$ cat src/rtl/simulador_portao_pkg.sv
// Shared definitions for the gate plant model and the gate controller:
// state encoding and the active-low 7-segment patterns {g,f,e,d,c,b,a}.
package pacote_portao;

  typedef enum logic [2:0] {
    FECHADO  = 3'd0,
    ABRINDO  = 3'd1,
    ABERTO   = 3'd2,
    FECHANDO = 3'd3,
    PARADO   = 3'd4
  } estado_t;

  localparam logic [6:0] SEG_F   = 7'b0001110;  // 'F' closed
  localparam logic [6:0] SEG_A   = 7'b0001000;  // 'A' open
  localparam logic [6:0] SEG_P   = 7'b0001100;  // 'P' stopped
  localparam logic [6:0] SEG_MOV = 7'b0111111;  // '-' moving

  // True for the two travelling states
  function automatic logic esta_movendo(input estado_t e);
    logic r;
    case (e)
      ABRINDO:  r = 1'b1;
      FECHANDO: r = 1'b1;
      default:  r = 1'b0;
    endcase
    return r;
  endfunction

  // 7-segment glyph shown for each state
  function automatic logic [6:0] display_de(input estado_t e);
    logic [6:0] r;
    case (e)
      FECHADO:  r = SEG_F;
      ABERTO:   r = SEG_A;
      PARADO:   r = SEG_P;
      ABRINDO:  r = SEG_MOV;
      FECHANDO: r = SEG_MOV;
      default:  r = SEG_F;
    endcase
    return r;
  endfunction

endpackage

$ cat src/rtl/simulador_portao_divisor_tick.sv
// Step prescaler for the gate plant: counts 0..TICK_DIV-1 while enabled and
// flags the cycle in which the counter sits on its last value. `clear`
// restarts the count (used on every entry into motion) and wins over enable.
module divisor_tick #(
  parameter int TICK_DIV = 1
) (
  input  logic clk,
  input  logic reset,
  input  logic clear,
  input  logic enable,
  output logic pulso
);

  localparam int DW = (TICK_DIV > 1) ? $clog2(TICK_DIV) : 1;
  localparam logic [DW-1:0] ULTIMO = DW'(TICK_DIV - 1);
  localparam logic [DW-1:0] ZERO   = DW'(0);
  localparam logic [DW-1:0] UM     = DW'(1);

  logic [DW-1:0] div_q;
  logic [DW-1:0] div_d;

  // Next count: clear first, then wrap at the last value while enabled
  always_comb begin
    div_d = div_q;
    if (clear) begin
      div_d = ZERO;
    end else if (enable) begin
      if (div_q == ULTIMO) begin
        div_d = ZERO;
      end else begin
        div_d = div_q + UM;
      end
    end else begin
      div_d = div_q;
    end
  end

  // Counter register with synchronous reset
  always_ff @(posedge clk) begin
    if (reset) begin
      div_q <= ZERO;
    end else begin
      div_q <= div_d;
    end
  end

  assign pulso = enable & (div_q == ULTIMO);

endmodule

$ cat src/rtl/simulador_portao.sv
// Plant model of the motorised gate. Integrates a position from the motor
// commands and drives the limit switches consumed by the gate controller.
// Optional feature macro: SIMULA_OBSTACULO_EN adds the `obstaculo` input, a
// safety reversal while closing, and the close-inhibit flag bloq_fechar.
module simulador_portao
  import pacote_portao::*;
#(
  parameter int CURSO    = 100,
  parameter int W        = 7,
  parameter int TICK_DIV = 1
) (
  input  logic         clk,
  input  logic         reset,
  input  logic         motor_abrir,
  input  logic         motor_fechar,
`ifdef SIMULA_OBSTACULO_EN
  input  logic         obstaculo,
`endif
  output logic         aberto,
  output logic         fechado,
  output logic [W-1:0] posicao,
  output logic         em_movimento,
  output logic         erro,
  output logic [6:0]   display
);

  localparam logic [W-1:0] POS_MAX  = W'(CURSO);
  localparam logic [W-1:0] POS_ZERO = W'(0);
  localparam logic [W-1:0] UM       = W'(1);

  estado_t        estado_q, estado_d;
  logic [W-1:0]   posicao_q, posicao_d;
  logic           aberto_q, aberto_d;
  logic           fechado_q, fechado_d;
  logic           em_movimento_q, em_movimento_d;
  logic           erro_q, erro_d;
  logic [6:0]     display_q, display_d;

  logic           ambos_s;
  logic           fechar_ef_s;
  logic           abre_s;
  logic           fecha_s;
  logic           segura_abertura_s;
  logic           passo_s;
  logic           entra_mov_s;
  logic           movendo_s;

`ifdef SIMULA_OBSTACULO_EN
  logic           bloq_fechar_q, bloq_fechar_d;

  // Close request is masked while the safety reversal flag is up; a masked
  // close request held during the reopening keeps the gate opening
  always_comb begin
    fechar_ef_s       = motor_fechar & ~bloq_fechar_q;
    segura_abertura_s = bloq_fechar_q & motor_fechar & ~motor_abrir;
  end

  // Flag set by an obstacle while closing, cleared once close is released
  always_comb begin
    bloq_fechar_d = bloq_fechar_q;
    if ((estado_q == FECHANDO) && obstaculo) begin
      bloq_fechar_d = 1'b1;
    end else if (!motor_fechar) begin
      bloq_fechar_d = 1'b0;
    end else begin
      bloq_fechar_d = bloq_fechar_q;
    end
  end

  // Close-inhibit flag register
  always_ff @(posedge clk) begin
    if (reset) begin
      bloq_fechar_q <= 1'b0;
    end else begin
      bloq_fechar_q <= bloq_fechar_d;
    end
  end
`else
  // Without the obstacle feature the close command is used unmodified
  always_comb begin
    fechar_ef_s       = motor_fechar;
    segura_abertura_s = 1'b0;
  end
`endif

  // Decoded commands: raw 11 is a conflict and never starts motion
  always_comb begin
    ambos_s = motor_abrir & motor_fechar;
    abre_s  = motor_abrir & ~fechar_ef_s & ~ambos_s;
    fecha_s = fechar_ef_s & ~motor_abrir;
  end

  divisor_tick #(
    .TICK_DIV (TICK_DIV)
  ) u_divisor (
    .clk    (clk),
    .reset  (reset),
    .clear  (entra_mov_s),
    .enable (movendo_s),
    .pulso  (passo_s)
  );

  // Next state and position; steps only happen while staying in motion
  always_comb begin
    estado_d  = estado_q;
    posicao_d = posicao_q;
    case (estado_q)
      FECHADO: begin
        if (abre_s) begin
          estado_d = ABRINDO;
        end else begin
          estado_d = FECHADO;
        end
      end
      ABERTO: begin
        if (fecha_s) begin
          estado_d = FECHANDO;
        end else begin
          estado_d = ABERTO;
        end
      end
      ABRINDO: begin
        if (ambos_s) begin
          estado_d = PARADO;
        end else if (fecha_s) begin
          estado_d = FECHANDO;
        end else if (motor_abrir || segura_abertura_s) begin
          estado_d = ABRINDO;
          if (passo_s) begin
            if (posicao_q >= (POS_MAX - UM)) begin
              posicao_d = POS_MAX;
              estado_d  = ABERTO;
            end else begin
              posicao_d = posicao_q + UM;
            end
          end else begin
            posicao_d = posicao_q;
          end
        end else begin
          estado_d = PARADO;
        end
      end
      FECHANDO: begin
`ifdef SIMULA_OBSTACULO_EN
        if (obstaculo) begin
          estado_d = ABRINDO;
        end else
`endif
        if (ambos_s) begin
          estado_d = PARADO;
        end else if (abre_s) begin
          estado_d = ABRINDO;
        end else if (fecha_s) begin
          estado_d = FECHANDO;
          if (passo_s) begin
            if (posicao_q <= UM) begin
              posicao_d = POS_ZERO;
              estado_d  = FECHADO;
            end else begin
              posicao_d = posicao_q - UM;
            end
          end else begin
            posicao_d = posicao_q;
          end
        end else begin
          estado_d = PARADO;
        end
      end
      PARADO: begin
        if (abre_s && (posicao_q < POS_MAX)) begin
          estado_d = ABRINDO;
        end else if (fecha_s && (posicao_q != POS_ZERO)) begin
          estado_d = FECHANDO;
        end else begin
          estado_d = PARADO;
        end
      end
      default: begin
        estado_d  = FECHADO;
        posicao_d = POS_ZERO;
      end
    endcase
  end

  // Divider control and registered-output values from the post-edge state
  always_comb begin
    movendo_s      = esta_movendo(estado_q);
    entra_mov_s    = esta_movendo(estado_d) && (estado_d != estado_q);
    aberto_d       = (posicao_d == POS_MAX);
    fechado_d      = (posicao_d == POS_ZERO);
    em_movimento_d = esta_movendo(estado_d);
    erro_d         = ambos_s;
    display_d      = display_de(estado_d);
  end

  // State, position and output registers; reset wins in every state
  always_ff @(posedge clk) begin
    if (reset) begin
      estado_q       <= FECHADO;
      posicao_q      <= POS_ZERO;
      aberto_q       <= 1'b0;
      fechado_q      <= 1'b1;
      em_movimento_q <= 1'b0;
      erro_q         <= 1'b0;
      display_q      <= SEG_F;
    end else begin
      estado_q       <= estado_d;
      posicao_q      <= posicao_d;
      aberto_q       <= aberto_d;
      fechado_q      <= fechado_d;
      em_movimento_q <= em_movimento_d;
      erro_q         <= erro_d;
      display_q      <= display_d;
    end
  end

  assign aberto       = aberto_q;
  assign fechado      = fechado_q;
  assign posicao      = posicao_q;
  assign em_movimento = em_movimento_q;
  assign erro         = erro_q;
  assign display      = display_q;

endmodule
$ cat config.mk
export PLATFORM = ihp-sg13g2
export DESIGN_NAME = simulador_portao
export DESIGN_NICKNAME = d
export VERILOG_FILES = /design/src/rtl/simulador_portao_pkg.sv /design/src/rtl/simulador_portao_divisor_tick.sv /design/src/rtl/simulador_portao.sv
export SDC_FILE = /design/constraint.sdc
export NUM_CORES = 1
export LEC_CHECK = 0
export BUFFER_PORTS_ARGS = -buffer_cell sg13g2_buf_4
export CORE_MARGIN = 25
export CORE_UTILIZATION = 49
export CTS_CLUSTER_DIAMETER = 150
export DETAILED_ROUTE_END_ITERATION = 16
export PLACE_DENSITY_LB_ADDON = 0.25
export REMOVE_ABC_BUFFERS = 1
export SYNTH_ARGS = -nofsm -noshare
export SYNTH_HDL_FRONTEND = slang
export SYNTH_SLANG_ARGS = --single-unit
export TNS_END_PERCENT = 30
$ cat constraint.sdc
create_clock -name clk -period 3.8 [get_ports clk]
set_input_delay 0.38 -clock clk [delete_from_list [all_inputs] [get_ports clk]]
set_output_delay 0.38 -clock clk [all_outputs]
set_load 0.03 [all_outputs]
# Word level (Yosys, flattened, before mapping)
# Cells that the tools add are included.
[totals] register_bits=22 in_bits=4 output_inout_bits=18 wordCells=73
[classes] magnitude_cmp=3 n_bitwise=9 mux=30 addsub=3 eq_ne=10 n_reduce_logical=10
[ops] op="7-bit 2-to-1 mux" n=10
[ops] op="3-bit 2-to-1 mux" n=8
[ops] op="7-bit case mux with 3 select lines" n=1
[ops] op="6-bit case mux with 3 select lines" n=1
[ops] op="3-bit case mux with 5 select lines" n=1
[ops] op="3-bit by 2-bit == test with 1-bit output, second input constant" n=4
[ops] op="2-bit 2-to-1 mux" n=4
[ops] op="7-bit by 1-bit adder with 7-bit output, second input constant" n=1
[ops] op="7-bit == test, second input constant" n=1
[ops] op="7-bit >= comparator, second input constant" n=1
[ops] op="7-bit by 1-bit less-or-equal comparator with 1-bit output, second input constant" n=1
[ops] op="7-bit zero test" n=1
[ops] op="7-bit less-than comparator, second input constant" n=1
[ops] op="7-bit nonzero test" n=1
[ops] op="7-bit by 1-bit subtractor with 7-bit output, second input constant" n=1
[ops] op="3-bit by 1-bit == test with 1-bit output, second input constant" n=2
[ops] op="3-bit == test, second input constant" n=2
[ops] op="2-bit OR reduction" n=3
[ops] op="1-bit bitwise AND" n=5
[ops] op="1-bit 2-to-1 mux" n=5
[ops] op="1-bit NOT" n=4
[ops] op="1-bit logical AND" n=3
[ops] op="3-bit zero test" n=1
[ops] op="3-bit != test" n=1
[ops] op="other kinds (2)" n=2

# Depth between registers and ports, before layout
# Gate-level depths: netlist of the first run.
[depth] depth_word=14 mapped_depth=8 depth_no_buf=7

# Modules after synthesis
# A second synthesis of the first run with hierarchy kept.
[unflattened] hier_cells=158 hier_area_um2=2166.2
[modules_own_cells] mod="simulador_portao" cells_per_inst=157 instances=1 seq_area_each_um2=783.8 area_each_um2=2158.9
[modules_own_cells] mod="divisor_tick" cells_per_inst=1 instances=1 seq_area_each_um2=0.0 area_each_um2=7.3

# Least setup slack after synthesis of the first run
# Ideal clock, no wire load.
[synth_timing] path_kind="input to register" startpoint="in motor_abrir" endpoint="reg fechado_q, in the netlist fechado" path_buffers=0 path_stages=7 t_arrival_ns=1.274 setup_slack_ns=2.397 setup_ns=0.129 t_required_ns=3.671 cell_sequence="nor2b_2 > nand3b_1 > or4_1 > and3_1 > nor4_2 > nand3_1 > o21ai_1"
[synth_via] elab_chain_cells=7 word_cells_on_any_way=14 classes_between="7 x mux; 6 x bitwise; 1 x reduce/logical"
[synth_lines] item="start, declared" line="simulador_portao.sv:14" source="input logic motor_abrir,"
[synth_lines] item="1-bit NOT or 1-bit bitwise AND (tied branches)" line="simulador_portao.sv:90, simulador_portao.sv:88"
[synth_lines] item="1-bit bitwise AND or 1-bit NOT (tied branches)" line="simulador_portao.sv:90, simulador_portao.sv:89"
[synth_lines] item="7-bit 2-to-1 mux or 1-bit bitwise AND (tied branches)" line="simulador_portao.sv:153, simulador_portao.sv:89"
[synth_lines] item="7-bit 2-to-1 mux" line="simulador_portao.sv:151" source="end else if (abre_s) begin"
[synth_lines] item="7-bit 2-to-1 mux" line="simulador_portao.sv:149" source="if (ambos_s) begin"
[synth_lines] item="7-bit case mux with 3 select lines *" line="simulador_portao.sv:107" source="case (estado_q)"
[synth_lines] item="7-bit zero test *" line="simulador_portao.sv:190" source="fechado_d = (posicao_d == POS_ZERO);"
[synth_lines] item="end signal, assigned" line="simulador_portao.sv:210" source="fechado_q <= fechado_d;"
[synth_lines] item="end, declared" line="simulador_portao.sv:34" source="logic fechado_q, fechado_d;"
# Every way passes the cells marked *; elsewhere a longest branch is shown, timed or not.
# A chain may end at the register's enable or synchronous reset.

# Worst setup path after layout of the first run
[layout_timing] startpoint="reg posicao_q[2], in the netlist posicao[2]" endpoint="reg fechado_q, in the netlist fechado"
[layout_via] elab_chain_cells=8 word_cells_on_any_way=16 classes_between="2 x add/sub; 2 x order compare; 11 x mux; 1 x reduce/logical"
[layout_lines] item="start, declared" line="simulador_portao.sv:32" source="logic [W-1:0] posicao_q, posicao_d;"
[layout_lines] item="start signal, assigned" line="simulador_portao.sv:208" source="posicao_q <= posicao_d;"
[layout_lines] item="7-bit by 1-bit adder with 7-bit output (tied with other cells)" line="simulador_portao.sv:134" source="posicao_d = posicao_q + UM;"
[layout_lines] item="7-bit 2-to-1 mux, on equally long branches" line="simulador_portao.sv:130, simulador_portao.sv:156"
[layout_lines] item="7-bit 2-to-1 mux, on equally long branches" line="simulador_portao.sv:129, simulador_portao.sv:155"
[layout_lines] item="7-bit 2-to-1 mux, on equally long branches" line="simulador_portao.sv:127, simulador_portao.sv:153"
[layout_lines] item="7-bit 2-to-1 mux, on equally long branches" line="simulador_portao.sv:125, simulador_portao.sv:151"
[layout_lines] item="7-bit 2-to-1 mux, on equally long branches" line="simulador_portao.sv:123, simulador_portao.sv:149"
[layout_lines] item="7-bit case mux with 3 select lines *" line="simulador_portao.sv:107"
[layout_lines] item="7-bit zero test *" line="simulador_portao.sv:190"
# Marks and branches as above.

==> results of run 1 <==
## cell type report
type / instances / area (um2) / area share (%)
Multi-Input combinational cell: 124 / 1210 / 47.6
Clock buffer: 5 / 45.4 / 1.78
Timing Repair Buffer: 28 / 341 / 13.4
Inverter: 6 / 32.7 / 1.28
Tie cell: 18 / 131 / 5.13
Sequential cell: 16 / 784 / 30.8
## state kept, by name (all words and copies together), names as in the netlist
name and flops:
aberto 1, fechado 1, em_movimento 1, estado_q 2, erro 1, posicao 7
display 3
## power breakdown
group	switching, mW	total, mW	internal [mW]
logic	0.0272	0.0437	0.0165
registers	0.00179	0.230	0.228
clock network	0.0358	0.0618	0.0259
total	0.0648	0.336	0.271
## per-stage QoR
step | power (mW) | hold WS (ns) | utilization [%] | setup WS [ns]
after detailed placement | 0.277 | 0.395 | 58.7 | 2.08
after global routing | 0.349 | 0.329 | 59.8 | 1.98
after CTS | 0.338 | 0.343 | 59.8 | 2.20
final | 0.336 | 0.344 | 59.8 | 2.19
after global placement | 0.276 | 0.398 | 58.7 | 2.16
after floorplan | 0.260 | 0.422 | - | 2.40
## cells in the mapped netlist, types with 4 or more instances
cell	number	area share (%)
and3_1	5	2.9
a21oi_1	12	5.0
o21ai_1	13	5.4
nor4_1	4	2.0
dfrbpq_1	16	36
nand2_1	10	3.3
nand3_1	7	2.9
a22oi_1	5	2.5
nand2b_1	4	1.7
nor2b_1	7	2.9
and2_1	6	2.5
buf_1	7	2.3
nor2_1	19	6.3
a221oi_1	4	2.6
nand4_1	4	2.0
nor3_1	7	2.9
inv_1	6	1.5
## critical path, delay by kind of cell, from the launching register on
family	cells	cell delay [ns]
and+or+nand+nor	3	0.62
buffers and inverters	1	0.17
DFF	1	0.19
AOI/OAI and AO/OA	4	0.50
## how the worst min path moves through the flow
stage	startpoint	to	slack (ns)	depth (start not counted)
floorplan	estado_q[2]	estado_q[1]	0.42	3
CTS	reset	posicao[1]	0.34	2
finish	reset	posicao[1]	0.34	2
detailed placement	estado_q[2]	estado_q[1]	0.39	3
global placement	estado_q[2]	estado_q[1]	0.40	3
global route	reset	posicao[1]	0.33	2
## cell usage in the layout (no fill, tap or decap), drive strengths merged
master / Yosys / layout
a21o: 3 / 3
a21oi: 12 / 12
a221oi: 4 / 4
a22oi: 5 / 5
and2: 6 / 6
and3: 5 / 5
buf: 11 / 33
dfrbpq: 16 / 16
inv: 6 / 6
nand2: 10 / 10
nand2b: 5 / 5
nand3: 7 / 7
nand3b: 1 / 1
nand4: 4 / 4
nor2: 19 / 19
nor2b: 9 / 9
nor3: 9 / 9
nor4: 5 / 5
o21ai: 13 / 13
or2: 3 / 3
or3: 1 / 1
or4: 3 / 3
tiehi: 1 / 17
tielo: 1 / 1
## kinds of logic (layout without fill, tap and decap cells)
kind of cell           after synthesis  in the layout  share of synthesized area, %
AND/OR/NAND/NOR                     87             87                          38.1
AO/OA/AOI/OAI                       37             37                          17.2
buffers and inverters               17             39                          8.28
flip-flops                          16             16                          35.8
other                                2             18                         0.662
## per-layer routing
metal	wire [um]	share of wire [%]	vias to the layer above
Metal1	-	-	636
Metal2	2280	50	552
Metal3	1920	42	80
Metal4	351	7.7	0
Metal5	0	0	-
==> impl_metrics.json, run 1 <==
{
  "outcome": "complete, no violations",
  "min_path_type": "input port to register",
  "clk_latency_ns": 0.19,
  "crit_path_end_kind": "register",
  "metal3_usage_pct": 7.15,
  "power_leakage_nw": 118,
  "skew_ns": 0.00237,
  "grt_pass1_vias": 1206,
  "fin_area_mm2": 0.00255,
  "peakVddDrop_mv": 1.55,
  "max_freq_mhz": 622,
  "post_cts_resized": 0,
  "cts_root_buffer": "buf_2",
  "crit_path_end": "fechado",
  "yosys_warnings": 1,
  "vias": 1268,
  "r2r_cells": 8,
  "drive_gt1_share_pct": 15.7,
  "metal2_usage_pct": 13.1,
  "antenna_found_initial": 0,
  "synth_ff_type": "dfrbpq_1",
  "crit_path_cell_trace": "buf_1, nand4_1, a22oi_1, a21oi_1, o21ai_1, nor2b_1, nand4_1, o21ai_1",
  "grt_overflow_total": 0,
  "ys_ff_latch": 16,
  "avgSynthCellArea_um2": 13.8,
  "ant_nets": 0,
  "diodes": 0,
  "port_buffers": 19,
  "fill_cells": 246,
  "worstMarginPinSlew_ns": 0.274,
  "routed_wl_um": 4550,
  "worst-path-max-fanout": 8,
  "clockBufferDepth": 2,
  "die_h_um": 117,
  "finalNetCount": 203,
  "fin_cells": 197,
  "initial_utilization_pct": 51.5,
  "setup_viol": 0,
  "startpoint": "posicao[2]",
  "ctsHoldBuffers": 0,
  "r2r-start": "posicao[2]",
  "synth_sequential_area_ratio_pct": 35.8,
  "worst_setup_path_start_kind": "register",
  "cts_setup_buffers": 0,
  "grtUsagemetal4_pct": 0,
  "track_usage_pct": 4.89,
  "htree_levels": 2,
  "fin_crit_ns": 1.61,
  "syn_inst": 159,
  "tritoncts.num_buffers": 5,
  "arrival_ns": 1.67,
  "clock-sinks": 16,
  "crit_path_max_incr_delay_ns": 0.28,
  "finalHoldViolCount": 0,
  "relSlewSlack_pct": 89.1,
  "num_io_pins": 22,
  "ff2ff_setup_slack_ns": 2.19,
  "rows": 17,
  "viasPerCell": 6.44,
  "critPathKind": "register to register",
  "clkTransAtPathRegs_ns": 0.05,
  "die_w_um": 117,
  "routabilityCongestion": 0.519,
  "coreArea_mm2": 0.00426,
  "rsz0062_at_grt": "false",
  "tapCellCount": 0,
  "netlist_area_mm2": 0.00219,
  "worstPathRequired_ns": 3.86,
  "dp_cells": 192,
  "wl_per_cell_um": 23.1,
  "period_share_pct": 42.3,
  "setup_tns_ns": 0,
  "drc_errors": 0,
  "slew_violations": 0,
  "die_area_mm2": 0.0137,
  "ys_types": 32,
  "detail_route.first_pass.iterations": 4,
  "drv_fanout": 0,
  "maxCapViolCount": 0,
  "drtIter0Drc": 199,
  "busiest_layer": "Metal2",
  "areaGrowthSynthToFinish_pct": 16.1,
  "slowest_stage": "nand4_1",
  "grt_pass1_wl_um": 7490,
  "grt_max_degree": 9,
  "hpwl_um": 3750,
  "cts_tree": "done",
  "p_per_area_mw_per_mm2": 132,
  "placed_area_mm2": 0.00250,
  "rr_endpoint": "fechado"
}
No activity file was read; power rests on OpenSTA's default activity.
==> inputs of run 2 (changes only) <==
--- a/config.mk
+++ b/config.mk
@@ -5,6 +5,7 @@
 export SDC_FILE = /design/constraint.sdc
 export NUM_CORES = 1
 export LEC_CHECK = 0
+export ABC_AREA = 1
 export BUFFER_PORTS_ARGS = -buffer_cell sg13g2_buf_4
 export CORE_MARGIN = 25
 export CORE_UTILIZATION = 49
==> constraint.sdc (replaced) <==
create_clock -name clk -period 1.3 [get_ports clk]
set_input_delay 0.13 -clock clk [delete_from_list [all_inputs] [get_ports clk]]
set_output_delay 0.13 -clock clk [all_outputs]
set_load 0.03 [all_outputs]
==> run 2 against run 1 <==
- the run now ends with negative setup slack unresolved
- register-to-register slack lost 2.2 ns
- area after synthesis grew 4.1%
- via count grew 12%
- critical endpoint unchanged
- first-iteration DRC count shrank 36%
- utilization grew 8.3 points
- critical path type unchanged
- fmax grew 22%
- non-clock buffer count grew 23
- die area grew 2.3%
==> impl_metrics.json, run 2 <==
{
  "skew_ns": 0.00360,
  "rows": 17,
  "cts_tree": "done",
  "coreArea_mm2": 0.00435,
  "netlist_area_mm2": 0.00228,
  "setup_viol": 1,
  "synth.most_common_cell": "nand2_1",
  "p_per_area_mw_per_mm2": 346,
  "drc_errors": 0,
  "peakVddDrop_mv": 3.68,
  "clock_power_share_pct": 18.2,
  "drtIter0Drc": 128,
  "areaGrowthSynthToFinish_pct": 29.8,
  "diodes": 0,
  "hpwl_um": 4210,
  "vias": 1423,
  "period_share_pct": 101,
  "die_area_mm2": 0.0140,
  "clkTransAtPathRegs_ns": 0.05,
  "clk_latency_ns": 0.19,
  "arrival_ns": 1.38,
  "ctsHoldBuffers": 0,
  "track_usage_pct": 5.28,
  "viasPerCell": 5.56,
  "ys_types": 25,
  "routabilityCongestion": 0.494,
  "drv_fanout": 0,
  "cts_root_buffer": "buf_2",
  "clockBufferDepth": 2,
  "final_cell_mix": "39 x nand2_1, 29 x buf_1, 20 x buf_4",
  "wl_per_cell_um": 20.4,
  "num_io_pins": 22,
  "die_h_um": 118,
  "dp_cells": 238,
  "tritoncts.num_buffers": 5,
  "relSlewSlack_pct": 92.9,
  "dr_wl_metal3_um": 2240,
  "worstMarginPinSlew_ns": 0.178,
  "htree_levels": 2,
  "p_sw_share_pct": 21.4,
  "syn_inst": 189,
  "synth_largest_area_cell": "dfrbpq_1",
  "drive_gt1_share_pct": 31.3,
  "crit_path_end_kind": "register",
  "finalNetCount": 262,
  "synth_sequential_area_ratio_pct": 34.4,
  "grt_max_degree": 7,
  "grt_pass1_vias": 1351,
  "final_common_cell": "nand2_1",
  "min_path_type": "input port to register",
  "ys_ff_latch": 16,
  "multi_input_area_mm2": 0.00134,
  "synth_top_cell_area_share_pct": 34.4,
  "maxCapViolCount": 0,
  "port_buffers": 19,
  "fin_crit_ns": 1.31,
  "grt_pass1_wl_um": 8290,
  "fin_cells": 256,
  "yosys_warnings": 1,
  "p_seq_share_pct": 66.1,
  "die_w_um": 118,
  "power_switching_mw": 0.220,
  "largest_reg_flops": 7,
  "initial_utilization_pct": 52.4,
  "rsz0062_at_grt": "true",
  "grt_overflow_total": 0,
  "antenna_found_initial": 0,
  "fill_cells": 244,
  "max_freq_mhz": 761,
  "internal-power_mw": 0.806,
  "tapCellCount": 0,
  "slew_violations": 0,
  "ys_top_cells_by_count": "43 x nand2_1, 19 x inv_1",
  "critPathKind": "register to register",
  "power_leakage_nw": 101,
  "worstPathRequired_ns": 1.37,
  "worst-path-max-fanout": 6,
  "finalWorstSetupSlack_ns": -0.0143,
  "metal2Wirelength_um": 2650,
  "ant_nets": 0,
  "clock-sinks": 16,
  "outcome": "complete, but fails checks",
  "failed_checks": "negative setup slack",
  "routed_wl_um": 5230,
  "detail_route.first_pass.iterations": 4,
  "worst_setup_path_start_kind": "register",
  "regArea_um2": 793,
  "avgSynthCellArea_um2": 12.1,
  "combPwrFrac_pct": 15.7,
  "synth_ff_type": "dfrbpq_1",
  "finalHoldViolCount": 0,
  "totalPowerFinal_mw": 1.03,
  "synth.area.top_cells": "dfrbpq_1 34%, nand2_1 14%, nor2_2 7.6%",
  "routed-wl-metal4_um": 339
}
run 2: layout make-up:
type                    instances  share of cell area [%]
multi-input cells             144                    45.3
flip-flops and latches         16                    26.8
repair buffers                 51                    17.5
inverters                      22                    4.47
tie cells                      18                    4.41
clock buffers                   5                    1.53
run 2: worst max-delay path, cell delays in order (launching register included):
cell and delay (ns):
dfrbpq_2 0.22, inv_4 0.04, nand2_2 0.12, nor2_2 0.10, nand3_1 0.15, nor2b_2 0.09
nand2_2 0.06, nand2_2 0.05, nor2_2 0.04, nor2b_2 0.08, nand2_2 0.06, nor2_2 0.06
nand3_1 0.10, nand2_1 0.04
run 2: what timing repair did:
action / 4_1_cts / 5_1_grt
hold endpoints to repair: 0 / 0
gates cloned: 0 / 0
setup buffers: 3 / 10
setup endpoints to repair: 1 / 6
pin swaps: 3 / 12
gates resized for setup: 4 / 11
run 2: path summary, 6_finish.rpt:
path,start,end,slack [ns],cells past startpoint
worst max register to register,estado_q[2],fechado,-0.01,13
worst max-delay path,estado_q[2],fechado,-0.01,13
worst min-delay path,reset,display[4],0.1,2
worst min register to register,posicao[6],posicao[6],0.46,3
run 2: metrics by stage:
stage	setup slack (ns)	util, %	area, um2	setup TNS [ns]	hold slack (ns)
after detailed placement	-0.00429	63.8	2770	-0.00429	0.293
after global placement	0.0281	63.8	2770	0	0.293
after global routing	-0.119	68.1	2960	-0.356	0.0803
final	-0.0143	68.1	2960	-0.0143	0.0961
after floorplan	0.0944	-	2360	0	0.183
after CTS	0.00356	65.6	2850	0	0.0905
run 2: per-layer routing:
layer / track usage [%] / share of wire [%] / vias up
Metal4: 0.100 / 6.5 / 0
Metal3: 8.47 / 43 / 72
Metal2: 13.1 / 51 / 630
Metal1: - / - / 721
Metal5: 0 / 0 / -
run 2: cell families (layout without fill, tap and decap cells):
family	count (synthesis)	in the layout	synth area share (%)
simple gates	116	116	44.6
other cells	2	18	0.636
xor+xnor	4	4	2.55
buf+inv	27	78	7.24
compound gates	24	24	10.6
flops	16	16	34.4
run 2: power groups by stage:
stage	combinational (mW)	sequential, mW	clock (mW)
2_1_floorplan	0.0774	0.700	0
3_3_place_gp	0.147	0.685	0
3_5_place_dp	0.149	0.686	0
4_1_cts	0.152	0.676	0.194
5_1_grt	0.177	0.677	0.216
6_report	0.161	0.677	0.187
==> inputs of run 3 (changes only) <==
--- a/config.mk
+++ b/config.mk
@@ -13,6 +13,7 @@
 export DETAILED_ROUTE_END_ITERATION = 16
 export PLACE_DENSITY_LB_ADDON = 0.25
 export REMOVE_ABC_BUFFERS = 1
+export SETUP_SLACK_MARGIN = 0.05
 export SYNTH_ARGS = -nofsm -noshare
 export SYNTH_HDL_FRONTEND = slang
 export SYNTH_SLANG_ARGS = --single-unit
==> run 3 against run 2 <==
- the flow still finishes with violations (negative setup slack)
- non-clock buffer count grew 27
- design area is 9.5% higher
- power increased by 3.0%
- sequential power barely moved
- critical path type unchanged
- critical endpoint is now estado_q[2]
==> impl_metrics.json, run 3 (same netlist as run 2, synthesis figures left out) <==
{
  "p_per_area_mw_per_mm2": 326,
  "min_path_type": "input port to register",
  "clkTransAtPathRegs_ns": 0.05,
  "setup_tns_ns": -0.0440,
  "setup_viol": 4,
  "grt_pass1_vias": 1449,
  "cts_tree": "done",
  "rsz0062_at_grt": "true",
  "placed_area_mm2": 0.00277,
  "ctsHoldBuffers": 0,
  "crit_path_end_kind": "register",
  "coreArea_mm2": 0.00435,
  "relSlewSlack_pct": 92.7,
  "skew_ns": 0.00498,
  "drc_errors": 0,
  "detail_route.first_pass.iterations": 4,
  "period_share_pct": 102,
  "clockBufferDepth": 2,
  "worst-path-max-fanout": 5,
  "drtIter0Drc": 207,
  "fin_util_pct": 74.6,
  "viasPerCell": 5.92,
  "failed_checks": "negative setup slack",
  "ant_nets": 0,
  "max_freq_mhz": 755,
  "fin_crit_ns": 1.32,
  "worstPathRequired_ns": 1.38,
  "drv_fanout": 0,
  "final_cell_mix": "52 x buf_1, 32 x nand2_1, 24 x nand2_2, 20 x nor2_2, 20 x buf_4",
  "arrival_ns": 1.40,
  "power_leakage_nw": 94.2,
  "grt_pass1_wl_um": 9190,
  "rows": 17,
  "cts_root_buffer": "buf_2",
  "dp_cells": 238,
  "wl_per_cell_um": 22.4,
  "routabilityCongestion": 0.494,
  "critPathKind": "register to register",
  "routed_wl_um": 6340,
  "areaGrowthSynthToFinish_pct": 42.2,
  "finalWorstSetupSlack_ns": -0.0242,
  "port_buffers": 19,
  "worst_setup_path_start_kind": "register",
  "clk_latency_ns": 0.19,
  "hpwl_um": 4210,
  "slew_violations": 0,
  "final_common_cell": "buf_1",
  "grt_overflow_total": 0,
  "num_io_pins": 22,
  "tapCellCount": 0,
  "peakVddDrop_mv": 3.52,
  "fin_area_mm2": 0.00324,
  "fin_cells": 283,
  "largest_reg_flops": 7,
  "diodes": 0,
  "antenna_found_initial": 0,
  "maxCapViolCount": 0,
  "htree_levels": 2,
  "grt_max_degree": 7,
  "worstMarginPinSlew_ns": 0.183,
  "tritoncts.num_buffers": 5,
  "clock-sinks": 16,
  "drive_gt1_share_pct": 36.0,
  "die_h_um": 118,
  "die_area_mm2": 0.0140,
  "initial_utilization_pct": 52.4,
  "finalNetCount": 289,
  "die_w_um": 118,
  "finalHoldViolCount": 0,
  "track_usage_pct": 5.92,
  "outcome": "complete, but fails checks",
  "vias": 1675
}
==> run 3: worst paths after layout <==
kind                            startpoint           to  slack (ns)  cells past startpoint
worst min register to register  posicao[6]   posicao[6]        0.52                      4
worst max-delay path            posicao[1]  estado_q[2]       -0.02                      9
worst min-delay path                 reset   display[4]        0.09                      2
worst max register to register  posicao[1]  estado_q[2]       -0.02                      9
==> run 3: per-layer routing <==
layer	wire [um]	part of all wire, %	GRT usage (%)
Metal2	2810	44	14.7
Metal3	2560	40	8.70
Metal4	949	15	1.07
Metal5	20	0.32	0
==> run 3: metrics by stage <==
step                setup WS, ns  hold WS, ns  total power [mW]
floorplan                 0.0944        0.183             0.778
finish                   -0.0242       0.0948              1.06
global route              -0.121       0.0784              1.10
global placement          0.0281        0.293             0.832
detailed placement      -0.00429        0.293             0.835
CTS                       0.0477       0.0905              1.03
==> run 3: timing repair <==
| action | 4_1_cts | 5_1_grt |
|---|---|---|
| pin swaps | 20 | 27 |
| gates resized for setup | 18 | 17 |
| setup buffers | 22 | 19 |
| setup endpoints to repair | 2 | 11 |
==> run 3: layout make-up <==
type / instances / area, um2
inverters: 22 / 138
clock buffers: 5 / 45.4
fillers: 196 / 1110
repair buffers: 78 / 737
tie cells: 18 / 131
multi-input cells: 144 / 1400
flip-flops and latches: 16 / 797
==> run 3: critical path: stages (launching register included) <==
cell and delay, ns:
dfrbpq_2 0.22, nor2_2 0.08, nand3_1 0.12, buf_2 0.11, buf_1 0.07, o21ai_1 0.13, o21ai_1 0.10, o21ai_1 0.19
buf_1 0.11, and2_1 0.08
==> run 3: power breakdown <==
part	internal [mW]	total, mW	switching [mW]
Sequential	0.671	0.678	0.00687
Clock	0.0761	0.191	0.115
Combinational	0.0714	0.187	0.115
